===== config.mk =====
export PLATFORM = asap7
export DESIGN_NAME = rv2t_trap_controller_flat
export DESIGN_NICKNAME = d
export VERILOG_FILES = /design/src/rtl/rv2t_trap_controller_if.sv /design/src/rtl/rv2t_trap_controller.sv /design/src/flat_wrapper.sv
export SDC_FILE = /design/constraint.sdc
export NUM_CORES = 1
export LEC_CHECK = 0
export BUFFER_PORTS_ARGS = -buffer_cell BUFx2_ASAP7_75t_R
export CORE_MARGIN = 1
export CORE_UTILIZATION = 51
export CORNER = BC
export DETAILED_ROUTE_END_ITERATION = 6
export PLACE_DENSITY = 0.91
export SLEW_MARGIN = 5
export SYNTH_ARGS = -nofsm -noshare
export SYNTH_HDL_FRONTEND = slang
export SYNTH_SLANG_ARGS = --single-unit

===== constraint.sdc =====
# times in ps, capacitances in fF
create_clock -name clk -period 235 [get_ports clk]
set_clock_uncertainty 15 [all_clocks]
set_input_delay 47 -clock clk [delete_from_list [all_inputs] [get_ports clk]]
set_output_delay 47 -clock clk [all_outputs]
set_load 1 [all_outputs]

===== src/rtl/rv2t_trap_controller_if.sv =====
// rv2t_trap_controller_if: pipeline/CSR <-> trap controller signal bundle.
//   master: pipeline and CSR file side (drives requests, CSR values, redirect_ack)
//   slave : trap controller side (drives CSR capture port, MIE strobes, flush/redirect, busy)
interface rv2t_trap_controller_if #(
   parameter int XLEN                = 32,
   parameter int PC_BITWIDTH         = 32,
   parameter int EXCEPTION_CODE_BITS = 4
);
   logic                           exc_illegal;
   logic                           exc_ecall;
   logic                           exc_ebreak;
   logic                           exc_store_misalign;
   logic                           exc_load_misalign;
   logic [PC_BITWIDTH-1:0]         exc_pc;
   logic [PC_BITWIDTH-1:0]         exc_addr;
   logic [PC_BITWIDTH-1:0]         next_pc;
   logic                           int_window;
   logic                           mret_req;
   logic                           mtip;
   logic                           mtie;
   logic                           mie;
   logic [XLEN-1:0]                mtvec;
   logic [XLEN-1:0]                mepc;
   logic                           activate_exception;
   logic                           is_interrupt;
   logic [EXCEPTION_CODE_BITS-1:0] exception_code;
   logic [PC_BITWIDTH-1:0]         exception_PC;
   logic [PC_BITWIDTH-1:0]         exception_addr;
   logic                           mie_clear;
   logic                           mie_restore;
   logic                           flush;
   logic                           redirect_valid;
   logic [PC_BITWIDTH-1:0]         redirect_pc;
   logic                           redirect_ack;
   logic                           busy;
   modport master (
      output exc_illegal, exc_ecall, exc_ebreak, exc_store_misalign, exc_load_misalign,
      output exc_pc, exc_addr, next_pc, int_window, mret_req, mtip, mtie, mie, mtvec, mepc,
      output redirect_ack,
      input  activate_exception, is_interrupt, exception_code, exception_PC, exception_addr,
      input  mie_clear, mie_restore, flush, redirect_valid, redirect_pc, busy
   );
   modport slave (
      input  exc_illegal, exc_ecall, exc_ebreak, exc_store_misalign, exc_load_misalign,
      input  exc_pc, exc_addr, next_pc, int_window, mret_req, mtip, mtie, mie, mtvec, mepc,
      input  redirect_ack,
      output activate_exception, is_interrupt, exception_code, exception_PC, exception_addr,
      output mie_clear, mie_restore, flush, redirect_valid, redirect_pc, busy
   );
endinterface


===== src/rtl/rv2t_trap_controller.sv =====
// rv2t_trap_controller: machine-mode trap entry / mret return sequencer for RV2T.
//   clk        : system clock
//   reset_n    : asynchronous active-low reset
//   sync_reset : synchronous reset, same effect as reset_n
//   bus        : rv2t_trap_controller_if.slave (exception/interrupt/mret requests, CSR
//                values in; CSR capture port, MIE strobes, flush, redirect, busy out)
// Optional feature macro TRAP_VECTORED_MODE_EN: vectored mtvec targets for interrupts.
module rv2t_trap_controller #(
   parameter int XLEN                = 32,
   parameter int PC_BITWIDTH         = 32,
   parameter int EXCEPTION_CODE_BITS = 4
) (
   input logic                    clk,
   input logic                    reset_n,
   input logic                    sync_reset,
   rv2t_trap_controller_if.slave  bus
);
   typedef enum logic [1:0] {IDLE, TRAP, RETURN, WAIT_ACK} state_t;
   // All state lives in one packed struct so both resets clear everything at once.
   typedef struct packed {
      state_t                         state;
      logic                           activate_exception;
      logic                           is_interrupt;
      logic [EXCEPTION_CODE_BITS-1:0] code;
      logic [PC_BITWIDTH-1:0]         exc_pc;
      logic [PC_BITWIDTH-1:0]         exc_addr;
      logic                           mie_clear;
      logic                           mie_restore;
      logic                           flush;
      logic                           redirect_valid;
      logic [PC_BITWIDTH-1:0]         redirect_pc;
      logic                           busy;
   } regs_t;
   regs_t                          regs_q;
   logic                           any_exc;
   logic                           irq_take;
   logic                           misalign;
   logic [EXCEPTION_CODE_BITS-1:0] exc_code;
   logic [XLEN-1:0]                trap_base;
   logic [XLEN-1:0]                trap_target;
   assign any_exc  = bus.exc_illegal | bus.exc_ecall | bus.exc_ebreak |
                     bus.exc_store_misalign | bus.exc_load_misalign;
   assign irq_take = bus.mtip & bus.mtie & bus.mie & bus.int_window;
   assign exc_code = bus.exc_illegal        ? EXCEPTION_CODE_BITS'(2)  :
                     bus.exc_ecall          ? EXCEPTION_CODE_BITS'(11) :
                     bus.exc_ebreak         ? EXCEPTION_CODE_BITS'(3)  :
                     bus.exc_store_misalign ? EXCEPTION_CODE_BITS'(6)  :
                                              EXCEPTION_CODE_BITS'(4);
   // Only a misaligned access that actually won priority reports its address.
   assign misalign  = !bus.exc_illegal && !bus.exc_ecall && !bus.exc_ebreak;
   assign trap_base = bus.mtvec & ~XLEN'(3);
`ifdef TRAP_VECTORED_MODE_EN
   // Evaluated in TRAP, where the captured cause is already registered.
   assign trap_target = (regs_q.is_interrupt && bus.mtvec[1:0] == 2'b01) ?
                        trap_base + (XLEN'(regs_q.code) << 2) : trap_base;
`else
   assign trap_target = trap_base;
`endif
   always_ff @(posedge clk or negedge reset_n) begin
      if (!reset_n) begin
         regs_q <= '0;
      end else if (sync_reset) begin
         regs_q <= '0;
      end else begin
         regs_q.activate_exception <= 1'b0;
         regs_q.mie_clear          <= 1'b0;
         regs_q.mie_restore        <= 1'b0;
         regs_q.flush              <= 1'b0;
         case (regs_q.state)
            IDLE: begin
               if (any_exc) begin
                  regs_q.state              <= TRAP;
                  regs_q.busy               <= 1'b1;
                  regs_q.activate_exception <= 1'b1;
                  regs_q.mie_clear          <= 1'b1;
                  regs_q.flush              <= 1'b1;
                  regs_q.is_interrupt       <= 1'b0;
                  regs_q.code               <= exc_code;
                  regs_q.exc_pc             <= bus.exc_pc;
                  regs_q.exc_addr           <= misalign ? bus.exc_addr : '0;
               end else if (irq_take) begin
                  regs_q.state              <= TRAP;
                  regs_q.busy               <= 1'b1;
                  regs_q.activate_exception <= 1'b1;
                  regs_q.mie_clear          <= 1'b1;
                  regs_q.flush              <= 1'b1;
                  regs_q.is_interrupt       <= 1'b1;
                  regs_q.code               <= EXCEPTION_CODE_BITS'(7);
                  regs_q.exc_pc             <= bus.next_pc;
                  regs_q.exc_addr           <= '0;
               end else if (bus.mret_req) begin
                  regs_q.state       <= RETURN;
                  regs_q.busy        <= 1'b1;
                  regs_q.mie_restore <= 1'b1;
                  regs_q.flush       <= 1'b1;
               end
            end
            TRAP: begin
               regs_q.state          <= WAIT_ACK;
               regs_q.redirect_valid <= 1'b1;
               regs_q.redirect_pc    <= PC_BITWIDTH'(trap_target);
            end
            RETURN: begin
               regs_q.state          <= WAIT_ACK;
               regs_q.redirect_valid <= 1'b1;
               regs_q.redirect_pc    <= PC_BITWIDTH'(bus.mepc & ~XLEN'(1));
            end
            WAIT_ACK: begin
               if (bus.redirect_ack) begin
                  regs_q.state          <= IDLE;
                  regs_q.redirect_valid <= 1'b0;
                  regs_q.busy           <= 1'b0;
               end
            end
            default: regs_q.state <= IDLE;
         endcase
      end
   end
   assign bus.activate_exception = regs_q.activate_exception;
   assign bus.is_interrupt       = regs_q.is_interrupt;
   assign bus.exception_code     = regs_q.code;
   assign bus.exception_PC       = regs_q.exc_pc;
   assign bus.exception_addr     = regs_q.exc_addr;
   assign bus.mie_clear          = regs_q.mie_clear;
   assign bus.mie_restore        = regs_q.mie_restore;
   assign bus.flush              = regs_q.flush;
   assign bus.redirect_valid     = regs_q.redirect_valid;
   assign bus.redirect_pc        = regs_q.redirect_pc;
   assign bus.busy               = regs_q.busy;
endmodule

===== src/flat_wrapper.sv =====
// flat-port wrapper written by rule: the top's interface ports become plain ports
module rv2t_trap_controller_flat 
#(
   parameter int XLEN                = 32,
   parameter int PC_BITWIDTH         = 32,
   parameter int EXCEPTION_CODE_BITS = 4
)
  (clk, reset_n, sync_reset, bus_exc_illegal, bus_exc_ecall, bus_exc_ebreak, bus_exc_store_misalign, bus_exc_load_misalign, bus_exc_pc, bus_exc_addr, bus_next_pc, bus_int_window, bus_mret_req, bus_mtip, bus_mtie, bus_mie, bus_mtvec, bus_mepc, bus_redirect_ack, bus_activate_exception, bus_is_interrupt, bus_exception_code, bus_exception_PC, bus_exception_addr, bus_mie_clear, bus_mie_restore, bus_flush, bus_redirect_valid, bus_redirect_pc, bus_busy);
  rv2t_trap_controller_if #(.XLEN(XLEN), .PC_BITWIDTH(PC_BITWIDTH), .EXCEPTION_CODE_BITS(EXCEPTION_CODE_BITS)) bus_i ();
  input logic clk;
  input logic reset_n;
  input logic sync_reset;
  input wire logic [$bits(bus_i.exc_illegal)-1:0] bus_exc_illegal;
  input wire logic [$bits(bus_i.exc_ecall)-1:0] bus_exc_ecall;
  input wire logic [$bits(bus_i.exc_ebreak)-1:0] bus_exc_ebreak;
  input wire logic [$bits(bus_i.exc_store_misalign)-1:0] bus_exc_store_misalign;
  input wire logic [$bits(bus_i.exc_load_misalign)-1:0] bus_exc_load_misalign;
  input wire logic [$bits(bus_i.exc_pc)-1:0] bus_exc_pc;
  input wire logic [$bits(bus_i.exc_addr)-1:0] bus_exc_addr;
  input wire logic [$bits(bus_i.next_pc)-1:0] bus_next_pc;
  input wire logic [$bits(bus_i.int_window)-1:0] bus_int_window;
  input wire logic [$bits(bus_i.mret_req)-1:0] bus_mret_req;
  input wire logic [$bits(bus_i.mtip)-1:0] bus_mtip;
  input wire logic [$bits(bus_i.mtie)-1:0] bus_mtie;
  input wire logic [$bits(bus_i.mie)-1:0] bus_mie;
  input wire logic [$bits(bus_i.mtvec)-1:0] bus_mtvec;
  input wire logic [$bits(bus_i.mepc)-1:0] bus_mepc;
  input wire logic [$bits(bus_i.redirect_ack)-1:0] bus_redirect_ack;
  output wire logic [$bits(bus_i.activate_exception)-1:0] bus_activate_exception;
  output wire logic [$bits(bus_i.is_interrupt)-1:0] bus_is_interrupt;
  output wire logic [$bits(bus_i.exception_code)-1:0] bus_exception_code;
  output wire logic [$bits(bus_i.exception_PC)-1:0] bus_exception_PC;
  output wire logic [$bits(bus_i.exception_addr)-1:0] bus_exception_addr;
  output wire logic [$bits(bus_i.mie_clear)-1:0] bus_mie_clear;
  output wire logic [$bits(bus_i.mie_restore)-1:0] bus_mie_restore;
  output wire logic [$bits(bus_i.flush)-1:0] bus_flush;
  output wire logic [$bits(bus_i.redirect_valid)-1:0] bus_redirect_valid;
  output wire logic [$bits(bus_i.redirect_pc)-1:0] bus_redirect_pc;
  output wire logic [$bits(bus_i.busy)-1:0] bus_busy;
  assign bus_i.exc_illegal = bus_exc_illegal;
  assign bus_i.exc_ecall = bus_exc_ecall;
  assign bus_i.exc_ebreak = bus_exc_ebreak;
  assign bus_i.exc_store_misalign = bus_exc_store_misalign;
  assign bus_i.exc_load_misalign = bus_exc_load_misalign;
  assign bus_i.exc_pc = bus_exc_pc;
  assign bus_i.exc_addr = bus_exc_addr;
  assign bus_i.next_pc = bus_next_pc;
  assign bus_i.int_window = bus_int_window;
  assign bus_i.mret_req = bus_mret_req;
  assign bus_i.mtip = bus_mtip;
  assign bus_i.mtie = bus_mtie;
  assign bus_i.mie = bus_mie;
  assign bus_i.mtvec = bus_mtvec;
  assign bus_i.mepc = bus_mepc;
  assign bus_i.redirect_ack = bus_redirect_ack;
  assign bus_activate_exception = bus_i.activate_exception;
  assign bus_is_interrupt = bus_i.is_interrupt;
  assign bus_exception_code = bus_i.exception_code;
  assign bus_exception_PC = bus_i.exception_PC;
  assign bus_exception_addr = bus_i.exception_addr;
  assign bus_mie_clear = bus_i.mie_clear;
  assign bus_mie_restore = bus_i.mie_restore;
  assign bus_flush = bus_i.flush;
  assign bus_redirect_valid = bus_i.redirect_valid;
  assign bus_redirect_pc = bus_i.redirect_pc;
  assign bus_busy = bus_i.busy;
  rv2t_trap_controller #(.XLEN(XLEN), .PC_BITWIDTH(PC_BITWIDTH), .EXCEPTION_CODE_BITS(EXCEPTION_CODE_BITS)) u_core (.clk(clk), .reset_n(reset_n), .sync_reset(sync_reset), .bus(bus_i));
endmodule

==> impl_metrics.csv, run 1 <==
group,metric,value,unit
outcome,status,"complete, no violations",
clock_tree,path_clk_slew,25,ps
logic_synthesis,synth-seq-cells,107,
critical_path,rrSetupSlack,12,ps
power_and_ir_drop,power.total,1.35,mW
timing,timing.slew.headroom,0.606,
critical_path,cp.required,259,ps
timing,max_clock_freq,4.48,GHz
logic_synthesis,syn_area_per_cell,0.130,um^2
route,via_per_inst,6.94,
clock_tree,postCtsSetupBuffers,0,
critical_path,r2r_end,"u_core.bus.exception_PC[28]$_DFFE_PN0P_",
die,die_w,15.6,um
clock_tree,numClockSinks,107,
timing,finalSetupViolations,0,
power_and_ir_drop,clkPwrFrac,0.283,
layout,n_fill_cell,834,
logic_synthesis,async_flop_share,1.00,
die,initial_core_util,0.518,
route,drt_pass1_iterations,4,
placed_design,port_buffers,276,
clock_tree,clockBufferDepth,2,
logic_synthesis,synth_top_area_cell,"DFFASRHQNx1",
layout,area_growth,28.5,%
logic_synthesis,syn_area,94.8,um^2
global_routing,grt_overflow,0,
critical_path,reg2reg_depth,5,
global_routing,grt_pass1_vias,7350,
global_routing,grt_max_degree,72,
timing,setup_tns,0,ps
layout,finalNetCount,1256,
route,wire_per_inst,2.19,um
critical_path,cpMaxStageDelayCell,"DFFASRHQNx1",
logic_synthesis,synthCells,731,
logic_synthesis,synth.top_cells.by_area,"DFFASRHQNx1, BUFx2, AND2x2",
layout,drive_above_1_share,0.529,
critical_path,path_cells,"AND2x4 -> BUFx6f -> AND4x1 -> AO221x1 -> BUFx2",
die,dieArea,244,um^2
die,pin_count,281,
route,vias,8236,
power_and_ir_drop,vdd_drop_max,4110,uV
route,first_iter_violations,319,
die,core_area,183,um^2
logic_synthesis,yosys_warnings,1,
layout,n_antenna_cell,0,
logic_synthesis,seq_area_frac_synth,0.428,
worst_hold_path,hold_path.class,"input port to flip-flop",
timing,fin_crit,223,ps
global_routing,grt_use_total,0.119,
worst_hold_path,holdPathEnd,"u_core.regs_q[107]$_DFFE_PN0P_",
timing,report.final.slew_viol_count,0,
critical_path,crit_arrival,247,ps
logic_synthesis,post-synth-top-count-cell,"BUFx2",
layout,multiInputGateArea,37.0,um^2
die,fp.dieH,15.6,um
worst_hold_path,hp-start,"bus_redirect_ack",
critical_path,cp-end-kind,"flip-flop",
critical_path,r2r_start,"u_core.regs_q[107]$_DFFE_PN0P_",
timing,holdWs,1.29,ps
timing,post-route-period-util,0.950,
logic_synthesis,synthFlopType,"DFFASRHQNx1",
power_and_ir_drop,p_leak,62.6,nW
placed_design,place_congestion,0.546,
timing,finalHoldViolCount,0,
die,row_count,50,
global_routing,grt_pass1_wl,3720,um
critical_path,start_kind,"flip-flop",
clock_tree,cts-resized-gates,0,
clock_tree,clock_latency,51,ps
placed_design,dp_cells,1074,
power_and_ir_drop,power.density,11100,nW/um^2
power_and_ir_drop,switching_share,0.369,
route,drcViolationCount,0,
power_and_ir_drop,power_frac_comb,0.344,
flow_run,max_cap_violations,0,
clock_tree,clockRootBuffer,"BUFx4",
placed_design,hpwl,1720,um
power_and_ir_drop,power.internal,852,uW
logic_synthesis,synth.distinct_cells,29,
clock_tree,tritoncts,"done",
timing,rsz0062_at_grt,"no",
timing,tightestPinTransition,126,ps
worst_hold_path,whs_path_depth,3,
power_and_ir_drop,seqPwrFrac,0.373,
route,finalWirelength,2600,um
power_and_ir_drop,p_switching,498,uW
logic_synthesis,synth_top_area_share,0.428,
layout,fin_cells,1187,
route,ant_nets,0,
clock_tree,numCtsBuffers,9,
layout,regArea,40.6,um^2
critical_path,path_max_fanout,71,
critical_path,slowest_delay,57,ps
logic_synthesis,netlist_top_cells_count,"BUFx2, INVx1, DFFASRHQNx1, AND2x2, AND4x1",
clock_tree,htree_levels,3,
critical_path,setup.worst_path.class,"flip-flop to flip-flop",
[routing by layer]
metal | up-vias | share of wire | wire [um] | global-route usage
M1 | 2965 | - | - | -
M6 | 0 | 0 | 0 | 0
M7 | - | 0 | 0 | 0
M3 | 860 | 0.47 | 1230 | 0.222
M5 | 0 | 0.095 | 246 | 0.0768
M4 | 224 | 0.14 | 374 | 0.0383
M2 | 4187 | 0.29 | 746 | 0.254
[layout by cell type, fill, tap and decap left out]
cell,count
AO22x2,30
BUFx6f,10
AND5x2,1
OA21x2,3
AO22x1,2
AND2x4,2
AO221x1,33
AOI21x1,2
BUFx3,10
TIELOx1,1
AND2x2,93
INVx3,2
AND4x1,65
INVx2,1
OR3x1,34
OR2x6,1
NAND2x1,4
AO21x1,35
OA31x2,1
OR4x1,1
OA211x2,34
OR5x1,1
BUFx4,9
OAI21x1,1
NOR2x1,4
TIEHIx1,107
BUFx2,373
AND3x1,3
DFFASRHQNx1,107
INVx5,2
CKINVDCx6p67,2
INVx4,1
INVx1,112
[worst max path at each step]
| stage | startpoint | end | slack, ps |
|---|---|---|---|
| 2_1_floorplan | bus_exc_ebreak | u_core.bus.exception_addr[10]$_DFFE_PN0P_ | 39 |
| 3_3_place_gp | bus_exc_ebreak | u_core.bus.exception_addr[4]$_DFFE_PN0P_ | 4 |
| 3_5_place_dp | bus_exc_ebreak | u_core.bus.exception_addr[6]$_DFFE_PN0P_ | 4 |
| 4_1_cts | u_core.regs_q[108]$_DFFE_PN0P_ | u_core.bus.redirect_pc[1]$_DFFE_PN0P_ | 26 |
| 5_1_grt | u_core.regs_q[107]$_DFFE_PN0P_ | u_core.bus.exception_PC[18]$_DFFE_PN0P_ | 14 |
| 6_report | u_core.regs_q[107]$_DFFE_PN0P_ | u_core.bus.exception_PC[28]$_DFFE_PN0P_ | 12 |
[cells by family after synthesis]
kind of cell	after synthesis	share of synthesized area
simple gates	209	0.208
other cells	2	0.000923
compound gates	141	0.183
flops	107	0.428
buf+inv	272	0.180
[power groups by stage]
stage          registers [mW]  logic [mW]  clock network, mW
2_1_floorplan           0.514       0.318                  0
3_3_place_gp            0.516       0.414                  0
3_5_place_dp            0.517       0.418                  0
4_1_cts                 0.503       0.433              0.381
5_1_grt                 0.505       0.483              0.403
6_report                0.503       0.464              0.382
[per-stage QoR]
stage                util  area (um^2)  worst slack [ps]
floorplan               -         99.4              38.8
global placement    0.616          113              4.13
detailed placement  0.616          113              3.83
CTS                 0.642          117              26.1
global route        0.665          122              13.6
finish              0.665          122              11.7
[final cells by class]
cell class / instances / area share
clock buffer: 9 / 0.00754
clock inverter: 7 / 0.00934
inverter: 113 / 0.0407
multi-input combinational: 350 / 0.304
sequential: 107 / 0.333
tap: 100 / 0.0239
tie: 108 / 0.0388
timing repair buffer: 393 / 0.242
[sequential cells by signal (all words and copies together) (netlist names)]
signal	cells
u_core.bus.exception_PC	32
u_core.bus.exception_addr	32
u_core.bus.redirect_pc	31
u_core.bus.exception_code	4
u_core.regs_q	2
u_core.bus.activate_exception	1
u_core.bus.busy	1
u_core.bus.flush	1
u_core.bus.is_interrupt	1
u_core.bus.mie_restore	1
u_core.bus.redirect_valid	1
[worst max-delay path: cells and delay by family, from the launching register on]
| family | cells | cell delay (ps) |
|---|---|---|
| compound gates | 1 | 19 |
| buf+inv | 2 | 34 |
| flops | 1 | 57 |
| simple gates | 2 | 49 |
[timing repair]
item                                    4_1_cts  5_1_grt
hold buffers                                 37       60
hold endpoints to repair                     58       42
endpoints found under the setup margin        0        0
No activity file was read; power rests on OpenSTA's default activity.
==> inputs of run 2 (changes only) <==
Settings changed: CORE_UTILIZATION 51 to 28, PLACE_DENSITY 0.91 to 0.61.
==> run 2 against run 1 <==
Utilization down 28 points. Via count decreased by 1.7%. Critical path depth is the same. Count of clock-buffer cells in the layout grew 1. First-iteration DRC count fell by 32%. Total power grew 4.5%. Register-to-register slack worse by 9 ps. Clock power is 12% higher. Sequential share of layout area shrank 1.3 points. Hold slack gained 2.3 ps. Global-route usage down 4.2 points. Combinational power grew 4%. Critical endpoint is now u_core.bus.exception_PC[8]$_DFFE_PN0P_.
==> impl_metrics.csv, run 2 (synthesis gave the netlist of run 1 again) <==
group,metric,value,unit
global_routing,grt_pass1_wl,4000,um
placed_design,hpwl,1900,um
layout,design_area,127,um^2
timing,finalHoldViolCount,0,
route,finalWirelength,2660,um
clock_tree,htree_levels,3,
critical_path,r2r_start,"u_core.regs_q[107]$_DFFE_PN0P_",
route,drt_pass1_iterations,5,
die,core_area,332,um^2
die,row_count,67,
placed_design,port_buffers,276,
layout,mostFrequentLayoutCell,"BUFx2",
layout,fin_cells,1263,
route,ant_nets,0,
die,pin_count,281,
layout,regArea,40.6,um^2
critical_path,cp-startpoint,"u_core.regs_q[107]$_DFFE_PN0P_",
power_and_ir_drop,p_leak,65.0,nW
timing,post-route-period-util,0.989,
timing,report.final.slew_viol_count,0,
clock_tree,numCtsBuffers,9,
die,dieArea,416,um^2
layout,area_growth,33.8,%
clock_tree,clockRootBuffer,"BUFx4",
timing,rsz0062_at_grt,"no",
global_routing,grt_pass1_vias,7640,
timing,fin_crit,232,ps
layout,finalNetCount,1298,
power_and_ir_drop,vdd_drop_max,4380,uV
critical_path,cp.required,262,ps
global_routing,grt_use_total,0.0767,
critical_path,setup.worst_path.class,"flip-flop to flip-flop",
timing,max_clock_freq,4.30,GHz
placed_design,dpl_cell_area,114,um^2
outcome,status,"complete, no violations",
route,first_iter_violations,216,
clock_tree,path_clk_slew,26,ps
clock_tree,clock_latency,52,ps
layout,drive_above_1_share,0.547,
route,via_per_inst,6.41,
die,initial_core_util,0.285,
critical_path,path_max_fanout,71,
die,fp.dieH,20.4,um
layout,n_fill_cell,1693,
critical_path,crit_arrival,259,ps
route,wire_per_inst,2.11,um
worst_hold_path,hold_path.class,"input port to flip-flop",
placed_design,place_congestion,0.574,
timing,tightestPinTransition,139,ps
route,drcViolationCount,0,
layout,multiInputGateArea,37.0,um^2
clock_tree,numClockSinks,107,
critical_path,start_kind,"flip-flop",
global_routing,grt_overflow,0,
power_and_ir_drop,power.total,1.41,mW
flow_run,max_cap_violations,0,
placed_design,dp_cells,1113,
clock_tree,tritoncts,"done",
route,vias,8098,
layout,n_antenna_cell,0,
clock_tree,cts-resized-gates,0,
timing,timing.slew.headroom,0.564,
timing,holdWs,3.55,ps
layout,post-route-util,0.382,
die,die_w,20.4,um
layout,mostFrequentLayoutCells,"BUFx2, INVx1, DFFASRHQNx1, TIEHIx1, AND2x2",
timing,finalSetupViolations,0,
critical_path,cp-end-kind,"flip-flop",
clock_tree,clockBufferDepth,2,
worst_hold_path,hp-start,"bus_mret_req",
global_routing,grt_max_degree,72,
power_and_ir_drop,power.density,11100,nW/um^2
run 2: cell types whose count changed in the layout (fill, tap and decap cells not counted), moves of 2 or more:
cell	before	now
BUFx3	10	14
BUFx2	373	410
INVx5	2	0
CKINVDCx5p33	0	2
INVx3	2	0
run 2: report_power, final:
part,internal [mW],switching (mW),total [mW]
Combinational,0.260,0.222,0.481
Sequential,0.488,0.0151,0.503
Clock,0.149,0.277,0.426
Total,0.897,0.514,1.41
run 2: repair_timing:
| action | CTS | global route |
|---|---|---|
| setup buffers | 0 | 0 |
| hold buffers | 133 | 1 |
| hold endpoints to repair | 122 | 3 |
| endpoints found under the setup margin | 0 | 0 |
run 2: area by class of cell:
type / instances / area share
Clock buffer: 10 / 0.00908
Clock inverter: 6 / 0.0140
Inverter: 113 / 0.0391
Multi-Input combinational cell: 350 / 0.292
Sequential cell: 107 / 0.320
Tap cell: 134 / 0.0308
Tie cell: 108 / 0.0372
Timing Repair Buffer: 435 / 0.258
run 2: critical path: stages (launching register included):
cell and delay [ps]:
DFFASRHQNx1 63, AND2x4 22, BUFx6f 21, AND4x1 29, AO221x1 19, BUFx2 14
run 2: per-layer routing:
metal / vias up / GRT usage / share of wire / routed length [um]
M7: - / 0 / 0 / 0
M1: 3049 / - / - / -
M2: 4280 / 0.164 / 0.36 / 944
M3: 576 / 0.147 / 0.46 / 1220
M5: 2 / 0.0358 / 0.076 / 203
M4: 189 / 0.0314 / 0.11 / 294
M6: 2 / 0 / 0 / 0
run 2: path summary, 6_finish.rpt:
kind | to | slack (ps) | cells after the start
max | u_core.bus.exception_PC[8]$_DFFE_PN0P_ | 3 | 5
min | u_core.bus.mie_restore$_DFF_PN0_ | 4 | 3
max in group asynchronous | u_core.bus.exception_addr[9]$_DFFE_PN0P_ | 142 | 5
min in group asynchronous | u_core.bus.redirect_pc[28]$_DFFE_PN0P_ | 12 | 4
max reg2reg | u_core.bus.exception_PC[8]$_DFFE_PN0P_ | 3 | 5
min reg2reg | u_core.bus.exception_addr[16]$_DFFE_PN0P_ | 34 | 2
run 2: per-stage QoR:
stage	setup WS [ps]	TNS, ps
final	2.55	0
after floorplan	38.8	0
after global placement	-0.641	-0.641
after detailed placement	-2.09	-2.09
after global routing	5.02	0
after CTS	19.4	0
==> inputs of run 3 (changes only) <==
Settings changed: ABC_AREA set to 1, BUFFER_PORTS_ARGS -buffer_cell BUFx2_ASAP7_75t_R to -buffer_cell BUFx3_ASAP7_75t_R, CTS_BUF_LIST set to BUFx4_ASAP7_75t_R, PLACE_DENSITY 0.61 to 0.6.
==> run 3 against run 2 <==
Count of clock-buffer cells in the layout down 1. Die area up 1.1%. Flip-flop and latch count unchanged. Sequential share of layout area down 0.14 points. Wire length down 10%. Largest cell class unchanged.
==> impl_metrics.csv, run 3 <==
group,metric,value,unit
outcome,status,"complete, no violations",
die,dieArea,421,um^2
placed_design,port_buffers,276,
power_and_ir_drop,vdd_drop_max,3010,uV
clock_tree,path_clk_slew,22,ps
power_and_ir_drop,power.total,1.44,mW
die,pin_count,281,
timing,report.final.slew_viol_count,0,
power_and_ir_drop,power.internal,896,uW
flow_run,max_cap_violations,0,
route,first_iter_violations,86,
timing,timing.slew.headroom,0.749,
power_and_ir_drop,seqPwrFrac,0.381,
placed_design,dpl_cell_area,121,um^2
critical_path,cp.required,266,ps
clock_tree,clockRootBuffer,"BUFx4",
critical_path,crit_arrival,247,ps
logic_synthesis,synth_top_area_share,0.423,
critical_path,r2r_start,"u_core.regs_q[108]$_DFFE_PN0P_",
critical_path,cp-end-kind,"flip-flop",
layout,multiInputGateArea,38.1,um^2
power_and_ir_drop,p_leak,65.2,nW
logic_synthesis,synth.top_cells.by_area,"DFFASRHQNx1, OAI21x1, BUFx2",
global_routing,grt_overflow,0,
die,die_w,20.5,um
critical_path,cp-startpoint,"u_core.regs_q[108]$_DFFE_PN0P_",
timing,fin_crit,216,ps
route,wire_per_inst,1.91,um
placed_design,dpl_worst_slack,17.0,ps
route,drcViolationCount,0,
global_routing,grt_use_total,0.0690,
timing,max_clock_freq,4.64,GHz
clock_tree,cts-resized-gates,0,
logic_synthesis,async_flop_share,1.00,
clock_tree,tritoncts,"done",
layout,area_growth,32.8,%
layout,fin_cells,1248,
die,fp.dieH,20.5,um
critical_path,setup.worst_path.class,"flip-flop to flip-flop",
global_routing,grt_pass1_wl,3620,um
layout,mostFrequentLayoutCells,"BUFx3, INVx1, DFFASRHQNx1, TIEHIx1, OAI21x1",
layout,n_antenna_cell,0,
logic_synthesis,synth-seq-cells,107,
power_and_ir_drop,power.density,11300,nW/um^2
logic_synthesis,synthFlopType,"DFFASRHQNx1",
critical_path,r2r_end,"u_core.bus.redirect_pc[6]$_DFFE_PN0P_",
timing,tightestPinTransition,80.2,ps
logic_synthesis,netlist_top_cells_count,"INVx1, BUFx2, DFFASRHQNx1, OAI21x1, NAND2x1",
global_routing,grt_pass1_vias,7066,
clock_tree,numClockSinks,107,
placed_design,dp_cells,1167,
logic_synthesis,synth.distinct_cells,25,
critical_path,path_max_fanout,31,
logic_synthesis,post-synth-top-count-cell,"INVx1",
logic_synthesis,yosys_warnings,1,
placed_design,hpwl,1900,um
worst_hold_path,hold_path.class,"input port to asynchronous set/reset pin",
layout,drive_above_1_share,0.371,
clock_tree,clockBufferDepth,2,
timing,finalHoldViolCount,0,
clock_tree,htree_levels,3,
logic_synthesis,synth_top_area_cell,"DFFASRHQNx1",
critical_path,critPathCapture,"u_core.bus.redirect_pc[6]$_DFFE_PN0P_",
route,finalWirelength,2380,um
die,row_count,68,
clock_tree,clock_latency,50,ps
logic_synthesis,seq_area_frac_synth,0.423,
power_and_ir_drop,power_frac_comb,0.386,
power_and_ir_drop,p_switching,542,uW
critical_path,rrSetupSlack,19,ps
logic_synthesis,synthCells,760,
global_routing,grt_max_degree,35,
timing,setup_slack,19.4,ps
power_and_ir_drop,switching_share,0.377,
critical_path,reg2reg_depth,6,
layout,post-route-util,0.376,
layout,finalNetCount,1282,
die,initial_core_util,0.283,
route,ant_nets,0,
timing,finalSetupViolations,0,
timing,setup_tns,0,ps
critical_path,start_kind,"flip-flop",
layout,design_area,127,um^2
power_and_ir_drop,clkPwrFrac,0.233,
layout,regArea,40.6,um^2
layout,n_fill_cell,1749,
timing,holdWs,2.28,ps
timing,rsz0062_at_grt,"no",
timing,post-route-period-util,0.917,
route,drt_pass1_iterations,2,
route,via_per_inst,5.73,
die,core_area,339,um^2
layout,mostFrequentLayoutCell,"BUFx3",
clock_tree,postCtsSetupBuffers,0,
placed_design,place_congestion,0.549,
logic_synthesis,syn_area,95.9,um^2
clock_tree,ctsHoldBuffers,56,
logic_synthesis,syn_area_per_cell,0.126,um^2
route,vias,7151,
clock_tree,numCtsBuffers,9,
[run 3: changes by cell type in the layout (fill, tap and decap cells not counted), moves of 29 or more]
| cell | before | now |
|---|---|---|
| OR3x1 | 34 | 0 |
| AND3x1 | 3 | 32 |
| BUFx2 | 410 | 66 |
| INVx1 | 112 | 144 |
| AO221x1 | 33 | 0 |
| NAND2x1 | 4 | 87 |
| BUFx3 | 14 | 295 |
| AND4x1 | 65 | 1 |
| AO22x2 | 30 | 0 |
| AND2x2 | 93 | 18 |
| OA211x2 | 34 | 0 |
| OAI21x1 | 1 | 91 |
[run 3: final cells by class]
type	instances	area share
well taps	136	0.0311
clock buffers	9	0.00721
repair buffers	372	0.253
inverters	147	0.0508
flip-flops and latches	107	0.318
clock inverters	6	0.00320
tie cells	108	0.0371
multi-input cells	363	0.299
[run 3: logic make-up (layout without fill, tap and decap cells)]
| group | count (synthesis) | count (layout) | synth area share |
|---|---|---|---|
| compound gates | 176 | 176 | 0.209 |
| buf+inv | 288 | 534 | 0.179 |
| flops | 107 | 107 | 0.423 |
| other cells | 2 | 108 | 0.000912 |
| simple gates | 187 | 187 | 0.188 |
[run 3: critical path, cell delays in order, from the launching register on]
cell and delay (ps):
DFFASRHQNx1 55, AND2x4 25, NAND2x2 14, INVx2 19
AO21x1 20, BUFx3 24, AO22x1 30
[run 3: power groups by stage]
| stage | Sequential (mW) | Clock, mW | Combinational (mW) |
|---|---|---|---|
| final | 0.548 | 0.335 | 0.555 |
| after global routing | 0.551 | 0.361 | 0.587 |
| after CTS | 0.549 | 0.348 | 0.560 |
| after detailed placement | 0.564 | 0 | 0.536 |
| after global placement | 0.563 | 0 | 0.535 |
| after floorplan | 0.560 | 0 | 0.360 |
[run 3: worst min-delay path by stage]
stage                                              startpoint                                   endpoint  slack [ps]  cells past startpoint
finish                                                reset_n             u_core.regs_q[108]$_DFFE_PN0P_           2                      3
global route                                 bus_exc_addr[24]  u_core.bus.exception_addr[24]$_DFFE_PN0P_        0.05                      4
detailed placement   u_core.bus.exception_addr[4]$_DFFE_PN0P_   u_core.bus.exception_addr[4]$_DFFE_PN0P_          23                      1
floorplan                                             reset_n    u_core.bus.activate_exception$_DFF_PN0_          15                      0
global placement    u_core.bus.exception_addr[21]$_DFFE_PN0P_  u_core.bus.exception_addr[21]$_DFFE_PN0P_          23                      1
CTS                                                   reset_n             u_core.regs_q[108]$_DFFE_PN0P_         0.1                      3
[run 3: metal layers]
layer	track usage	routed length [um]
M7	0	0
M6	0	0
M5	0.0353	203
M4	0.0313	220
M3	0.132	1090
M2	0.142	871
